## src/rtl/register_file.sv

```systemverilog
// 8 x 16-bit register file with two asynchronous read ports and one synchronous write port.
// Register 0 is hardwired to zero; the full contents are exported as a flat observation bus.
module register_file #(
    parameter int DATA_WIDTH = 16,
    parameter int ADDR_WIDTH = 3,
    localparam int NUM_REGS  = 2 ** ADDR_WIDTH
) (
    input  logic                           clk,
    input  logic                           rst,
    input  logic [ADDR_WIDTH-1:0]          RA,
    input  logic [ADDR_WIDTH-1:0]          RB,
    input  logic [ADDR_WIDTH-1:0]          RW,
    input  logic [DATA_WIDTH-1:0]          WD,
    input  logic                           RegWrite,
    input  logic                           rf_enable,
    output logic [DATA_WIDTH-1:0]          BusA,
    output logic [DATA_WIDTH-1:0]          BusB,
    output logic [NUM_REGS*DATA_WIDTH-1:0] registers
);

    // No storage exists for register 0; it is produced as a constant wherever it is observed.
    logic [DATA_WIDTH-1:0] mem [1:NUM_REGS-1];

    always_ff @(posedge clk or posedge rst) begin
        if (rst) begin
            for (int i = 1; i < NUM_REGS; i++) begin
                mem[i] <= '0;
            end
        end else if (rf_enable && RegWrite && (RW != '0)) begin
            mem[RW] <= WD;
        end
    end

    function automatic logic [DATA_WIDTH-1:0] read_port(input logic [ADDR_WIDTH-1:0] addr);
        logic [DATA_WIDTH-1:0] data;
        data = '0;
        if (addr != '0) begin
            data = mem[addr];
        end
        return data;
    endfunction

    always_comb begin
        BusA = '0;
        BusB = '0;
        if (rf_enable) begin
            BusA = read_port(RA);
            BusB = read_port(RB);
        end
    end

    assign registers[DATA_WIDTH-1:0] = '0;

    for (genvar g = 1; g < NUM_REGS; g++) begin : g_image
        assign registers[DATA_WIDTH*g +: DATA_WIDTH] = mem[g];
    end

endmodule

```

## config.mk

```make
export PLATFORM = ihp-sg13g2
export DESIGN_NAME = register_file
export DESIGN_NICKNAME = d
export VERILOG_FILES = /design/src/rtl/register_file.sv
export SDC_FILE = /design/constraint.sdc
export NUM_CORES = 1
export LEC_CHECK = 0
export ABC_CLOCK_PERIOD_IN_PS = 6800
export BUFFER_PORTS_ARGS = -buffer_cell sg13g2_buf_2
export CELL_PAD_IN_SITES_DETAIL_PLACEMENT = 1
export CELL_PAD_IN_SITES_GLOBAL_PLACEMENT = 1
export CORE_MARGIN = 20
export CORE_UTILIZATION = 48
export DETAILED_ROUTE_END_ITERATION = 6
export GPL_TIMING_DRIVEN = 0
export PLACE_DENSITY = 0.92
export SKIP_CTS_REPAIR_TIMING = 1
export SYNTH_ARGS = -nofsm -noshare
export SYNTH_HDL_FRONTEND = slang
export SYNTH_SLANG_ARGS = --single-unit
```

## constraint.sdc

```tcl
create_clock -name clk -period 6.8 [get_ports clk]
set_input_delay 1.02 -clock clk [delete_from_list [all_inputs] [get_ports clk]]
set_output_delay 1.02 -clock clk [all_outputs]
set_load 0.03 [all_outputs]
```

* Word-level counts from Yosys, hierarchy flattened
Index checks and enable logic that the tools add are counted.
** Operators by class
- Add/subtract/negate cells :: 0
- $mul :: 0
- Div/mod/pow operators :: 0
- Magnitude comparators :: 4
- Eq/ne operators :: 0
- Shift-type cells :: 0
- Multiplexer cells :: 13
- Bitwise gates (word level) :: 3
- Reduce and logical (&&, ||, !) cells :: 6
** Operators by type and width (number)
- 16-bit 2-to-1 mux :: 9
- 112-bit bitwise mux :: 1
- 16-bit binary-select mux with 3-bit select :: 2
- 16-bit demux with 3-bit select :: 1
- 4-bit greater-or-equal comparator (second input constant) :: 3
- 3-bit NOT with 4-bit output :: 3
- 3-bit nonzero test :: 3
- 4-bit by 1-bit less-than comparator with 1-bit output (second input constant) :: 1
- 1-bit logical AND :: 3
** Storage, ports and cells
- Register bits after elaboration :: 112
- Latch bits :: 0
- Bits in writable memories :: 0
- Bits in read-only memories :: 0
- Input bits :: 29
- Logic and storage cells :: 33
- Memories :: 0

* Longest topological paths before layout
Gate-level depths: netlist of run 1.
- Depth in word-level cells :: 6
- Mapped depth :: 6
- Mapped depth without buffers :: 3

* Least setup slack after synthesis of run 1
OpenSTA, ideal clock, no wires.
- Path type :: in2out
- Start point :: in RA[1]
- End point :: out BusA[6]
- Data arrival time :: 1.815 ns
- Slack :: 3.965 ns
- Cell stages on the path :: 6
- Path buffers :: 3
- Path through :: buf_4 -> nor2b_1 -> buf_2 -> buf_8 -> a221oi_1 -> nor3_1
** On the way
- Longest elaborated chain between the ends :: 6
- Elaborated cells on any way between the ends :: 7
- Those cells by class :: mux (5); bitwise (1); reduce/logical (1)
** RTL lines
- from (decl) :: RTL line 10 : input logic [ADDR_WIDTH-1:0] RA,
- 3-bit NOT with 4-bit output (implied by the code) :: RTL line 38 : data = mem[addr];
- 16-bit binary-select mux with 3-bit select :: RTL line 38
- 16-bit 2-to-1 mux (implied by the code) (2 in a row) :: RTL line 38
- 16-bit 2-to-1 mux (*) :: RTL line 37 : if (addr != '0) begin
- 16-bit 2-to-1 mux (*) :: RTL line 46 : if (rf_enable) begin
- to (decl) :: RTL line 16 : output logic [DATA_WIDTH-1:0] BusA,
Mark *: on every way between the ends. The rest lies on a longest branch, timed or not. The select of a mux whose other input is x is not followed.

* Worst setup path in the final report of run 1
- Start point :: in RB[0]
- End point :: out BusB[9]
** On the way
- Longest elaborated chain between the ends :: 6
- Elaborated cells on any way between the ends :: 7
- Those cells by class :: mux (5); bitwise (1); reduce/logical (1)
** RTL lines
- from (decl) :: RTL line 11 : input logic [ADDR_WIDTH-1:0] RB,
- 3-bit NOT with 4-bit output (implied by the code) :: RTL line 38
- 16-bit binary-select mux with 3-bit select :: RTL line 38
- 16-bit 2-to-1 mux (implied by the code) (2 in a row) :: RTL line 38
- 16-bit 2-to-1 mux (*) :: RTL line 37
- 16-bit 2-to-1 mux (*) :: RTL line 46
- to (decl) :: RTL line 17 : output logic [DATA_WIDTH-1:0] BusB,
Marked as above.

==> flow_summary.ini, run 1 <==
[worst_setup_path]
cp.required_ns = 5.78
arrival_ns = 2.47
crit_type = in -> out
critPathLaunch = RB[0]
rr_startpoint = registers[82]
crit_path_end_kind = primary output
cp_max_fo = 8
startpoint_type = input pin

[floorplanning]
die-area_um2 = 37500
core_area_um2 = 22600
taps = 0
die_h_um = 194
chipWidth_um = 194
ios = 189
initial_utilization_pct = 50.1
std_cell_rows = 39

[grt]
grt_pass1_wl_mm = 48.2
antenna_found_initial = 0
grt-ovfl-total = 0
grt_pass1_vias = 5351
grt_max_degree = 17
grt_use_total_pct = 12.1

[timing]
fin_skew_ns = 0
worst_slew_pin_slew_ns = 0.448
fin_ws_ns = 3.31
drv_fanout = 1
fin_crit_ns = 3.49
finalSetupTns_ns = 0
finalCritPeriodShare_pct = 51.3
fmax_mhz = 287
relSlewSlack_pct = 82.1
rsz0062_at_grt = false
hold_viol_final = 0
setup_viol = 0
slew_viol_final = 0

[clock_tree]
clockRootBuffer = buf_8
cts.clk_slew.worst_paths_ns = 0.03
clk_path_buf_depth = 2
h-tree-depth = 4
cts_inserted_buffers = 17
cts_tree = built
insertion_delay_ns = 0.30
numClockSinks = 112

[power]
cellPowerDensity_nw_per_um2 = 168
p_leak_nw = 586
ir_drop_mv = 1.32

[placement]
hpwl_mm = 26.3
portBuffers = 150
placed_area_um2 = 13200
place_congestion = 0.549
pre_cts_ws_ns = 3.30

[synth]
syn_inst = 478
yosys.area.top_type = dfrbpq_1
synth_area_leaders = dfrbpq_1 48%, mux2_1 23%, mux4_1 11%
ys_ff_latch = 112
yosysWarnings = 1
synth_cell_type_count = 23
synth_top_area_share_pct = 48.5
syn_avg_cell_area_um2 = 23.7
synth_area_um2 = 11300
yosysSeqAreaShare_pct = 48.5

[layout]
fin_nets = 741
fillers = 1312
multiInputGateArea_um2 = 4920
largest_reg_flops = 112
layout_commonest_cell = buf_2
area_growth_pct = 22.8
final_cell_mix = 164 x buf_2, 144 x mux2_1, 112 x dfrbpq_1, 88 x buf_1, 32 x mux4_1
regArea_um2 = 5490
drive_above_1_share_pct = 29.0
final_cell_area_um2 = 13900
antenna_cells = 0

[routing]
via_count = 5263
drt_iter0_markers = 506
firstDrtPassIters = 5
drtAntennaViolNets = 0
finalWirelength_mm = 34.3
vias_per_cell = 7.41
wl_per_cell_um = 48.3
drc = 0

[outcome]
violations = max-fanout violations
status = finished with violations

[hold_path]
min-delay-start = registers[105]
hold_path.class = reg -> reg

[flow_run]
drv_cap = 0
==> final cells by class <==
| cell class | count | share of cell area [%] |
|---|---|---|
| flip-flops and latches | 112 | 39.5 |
| multi-input cells | 286 | 35.4 |
| repair buffers | 200 | 12.4 |
| plain buffers | 75 | 6.30 |
| clock buffers | 17 | 5.39 |
| tie cells | 16 | 0.835 |
| inverters | 4 | 0.183 |
==> cell usage after synthesis <==
library cell,count
buf_4,10
a22oi_1,9
buf_2,14
mux4_1,32
or3_1,1
o21ai_1,9
mux2_1,144
nor2b_1,2
a21oi_1,9
buf_8,12
nand3_1,1
inv_2,2
buf_16,1
dfrbpq_1,112
nand2b_1,2
nor2_1,29
buf_1,38
inv_1,2
tielo,1
nand3b_1,1
a221oi_1,23
nor3_1,23
nand2_1,1
==> metal layers <==
layer / global-route usage (%) / routed length [um] / vias up
Metal3: 17.0 / 13800 / 285
Metal2: 31.7 / 18000 / 2640
Metal5: 0 / 0 / -
Metal1: - / - / 2338
Metal4: 1.36 / 2510 / 0
==> report_power, final <==
group | internal [mW] | total [mW] | switching (mW)
clock | 0.352 | 0.541 | 0.188
combinational | 0.251 | 0.597 | 0.346
sequential | 1.09 | 1.19 | 0.109
==> worst max-delay path, cell delays in order <==
cell,delay (ns)
buf_2,0.15
buf_8,0.12
buf_1,0.28
buf_2,0.19
buf_1,0.20
a221oi_1,0.15
nor3_1,0.19
buf_2,0.17
==> cells by family after synthesis <==
| family | Yosys count | synth area share [%] |
|---|---|---|
| AOI/OAI and AO/OA | 50 | 5.25 |
| buffers and inverters | 79 | 7.97 |
| DFF | 112 | 48.5 |
| muxes | 176 | 33.9 |
| other | 1 | 0.0641 |
| and+or+nand+nor | 60 | 4.39 |
==> final timing paths <==
path | endpoint | slack (ns) | depth (start not counted)
min | registers[105] | 0.34 | 1
min in group asynchronous | registers[86] | 1.31 | 4
min reg2reg | registers[105] | 0.34 | 1
max in group asynchronous | registers[113] | 4.90 | 6
max reg2reg | registers[82] | 6.30 | 1
max | BusB[9] | 3.31 | 8
==> per-stage QoR <==
stage	util (%)	cells	power [mW]	hold slack, ns
6_report	61.6	710	2.33	0.344
5_1_grt	61.6	710	2.40	0.359
4_1_cts	61.6	710	2.33	0.347
3_5_place_dp	58.3	693	1.78	0.336
3_3_place_gp	56.7	643	1.75	0.329
2_1_floorplan	-	493	1.54	0.411
Power figures use the tool's default switching activity.
==> run 2, diff against run 1 <==
--- a/config.mk
+++ b/config.mk
@@ -5,15 +5,15 @@
 export SDC_FILE = /design/constraint.sdc
 export NUM_CORES = 1
 export LEC_CHECK = 0
-export ABC_CLOCK_PERIOD_IN_PS = 6800
+export ABC_CLOCK_PERIOD_IN_PS = 2900
 export BUFFER_PORTS_ARGS = -buffer_cell sg13g2_buf_2
 export CELL_PAD_IN_SITES_DETAIL_PLACEMENT = 1
 export CELL_PAD_IN_SITES_GLOBAL_PLACEMENT = 1
 export CORE_MARGIN = 20
-export CORE_UTILIZATION = 48
+export CORE_UTILIZATION = 40
 export DETAILED_ROUTE_END_ITERATION = 6
 export GPL_TIMING_DRIVEN = 0
-export PLACE_DENSITY = 0.92
+export PLACE_DENSITY = 0.82
 export SKIP_CTS_REPAIR_TIMING = 1
 export SYNTH_ARGS = -nofsm -noshare
 export SYNTH_HDL_FRONTEND = slang
==> constraint.sdc (replaced) <==
create_clock -name clk -period 2.9 [get_ports clk]
set_input_delay 0.435 -clock clk [delete_from_list [all_inputs] [get_ports clk]]
set_output_delay 0.435 -clock clk [all_outputs]
set_load 0.03 [all_outputs]
==> run 2 against run 1 <==
Net effect:
- the flow still finishes with violations (max-fanout violations)
- die area is 16% higher
- clock-buffer cell count stayed put
- register-to-register slack worse by 3.9 ns
- clock power is 130% higher
- routed wire length is 6.0% lower
- via count is 7.6% lower
- total power is 130% higher
- hold slack worse by 0.0034 ns
- highest routed layer unchanged
==> flow_summary.ini, run 2 (synthesized netlist as in run 1, its figures left out) <==
[worst_setup_path]
worst_path_max_delay_cell = buf_1
slowest_delay_ns = 0.30
critPathMostFrequentCell = buf_2
cp_top_family = buffers and inverters
crit_type = in -> out
arrival_ns = 1.90
crit_chain = buf_2 -> buf_8 -> buf_1 -> buf_2 -> buf_1 -> a221oi_1 -> nor3_1 -> buf_2
crit_buf_inv = 6
cp_max_fo = 8
crit_path_end_kind = primary output
startpoint_type = input pin
cp.required_ns = 2.47

[clock_tree]
numClockSinks = 112
insertion_delay_ns = 0.30
cts.clk_slew.worst_paths_ns = 0.03
cts_inserted_buffers = 17
h-tree-depth = 4
clockRootBuffer = buf_8
clk_path_buf_depth = 2
cts_tree = built

[layout]
final_cell_mix = 164 x buf_2, 144 x mux2_1, 112 x dfrbpq_1, 87 x buf_1, 32 x mux4_1
largest_reg_flops = 112
drive_above_1_share_pct = 29.1
final_cell_area_um2 = 13900
regArea_um2 = 5490
fillers = 1707
multiInputGateArea_um2 = 4920
antenna_cells = 0
fin_nets = 740
area_growth_pct = 22.7
layout_commonest_cell = buf_2

[routing]
wl_per_cell_um = 45.4
dr_wl_metal3_mm = 13.3
drc = 0
highest_layer = Metal4
firstDrtPassIters = 4
drtAntennaViolNets = 0
wl_metal2_mm = 17.4
via_count = 4862
drt_iter0_markers = 334
wl_metal4_mm = 1.53
vias_per_cell = 6.86
finalWirelength_mm = 32.2

[power]
ir_drop_mv = 2.92
seqPwrFrac_pct = 51.4
cellPowerDensity_nw_per_um2 = 390
combPwrFrac_pct = 25.3
p_int_mw = 3.96
p_sw_mw = 1.46
pwr-share-clk_pct = 23.3
p_leak_nw = 881
switching_share_pct = 26.9

[floorplanning]
die_h_um = 208
std_cell_rows = 43
die-area_um2 = 43400
initial_utilization_pct = 41.5
core_area_um2 = 27300
taps = 0
chipWidth_um = 208
ios = 189

[outcome]
status = finished with violations
violations = max-fanout violations

[placement]
place_congestion = 0.543
placed_area_um2 = 13100
pre_cts_ws_ns = 0.585
hpwl_mm = 26.4
portBuffers = 150

[grt]
grt_use_total_pct = 9.89
antenna_found_initial = 0
grt_pass1_wl_mm = 45.4
grt-ovfl-total = 0
grt_max_degree = 17
grt_pass1_vias = 5244

[timing]
drv_fanout = 1
worst_slew_pin_slew_ns = 0.449
hold_viol_final = 0
relSlewSlack_pct = 82.1
fin_ws_ns = 0.562
fmax_mhz = 428
finalCritPeriodShare_pct = 80.6
fin_crit_ns = 2.34
rsz0062_at_grt = false
fin_skew_ns = 0
setup_viol = 0
slew_viol_final = 0

[flow_run]
drv_cap = 0

[hold_path]
hold_path.class = reg -> reg
[run 2: changes by cell type in the layout (fill, tap and decap cells not counted)]
cell | previous run | this run
buf_1 | 88 | 87
[run 2: stage by stage]
step | power (mW) | hold WS [ns] | cells | util, % | setup TNS, ns
final | 5.42 | 0.341 | 709 | 50.9 | 0
after global placement | 4.13 | 0.331 | 643 | 46.8 | -35.91
after CTS | 5.44 | 0.346 | 709 | 50.9 | 0
after floorplan | 3.62 | 0.411 | 493 | - | 0
after global routing | 5.60 | 0.356 | 709 | 50.9 | 0
after detailed placement | 4.17 | 0.336 | 692 | 48.1 | 0
[run 2: cell type report]
cell class,instances,area share (%)
sequential,112,39.5
multi-input combinational,286,35.4
timing repair buffer,199,12.4
buffer,75,6.31
clock buffer,17,5.39
tie,16,0.836
inverter,4,0.183
[run 2: path summary, 6_finish.rpt]
check	start	end	slack (ns)	cells after the start
setup / recovery	RB[0]	BusB[8]	0.56	8
hold / removal	registers[26]	registers[26]	0.34	1
setup reg to reg	registers[47]	registers[47]	2.41	1
hold reg to reg	registers[26]	registers[26]	0.34	1
max in group asynchronous	rst	registers[72]	1.58	6
min in group asynchronous	rst	registers[69]	0.73	4
[run 2: power by group through the flow]
stage,Combinational (mW),Clock [mW],Sequential (mW)
2_1_floorplan,0.556,0,3.07
3_3_place_gp,1.34,0,2.78
3_5_place_dp,1.38,0,2.80
4_1_cts,1.38,1.27,2.78
5_1_grt,1.45,1.33,2.82
6_report,1.37,1.26,2.78
[run 2: per-layer routing]
metal	GRT usage (%)	vias up
Metal1	-	2338
Metal2	26.2	2370
Metal3	14.5	154
Metal4	0.176	0
Metal5	0	-
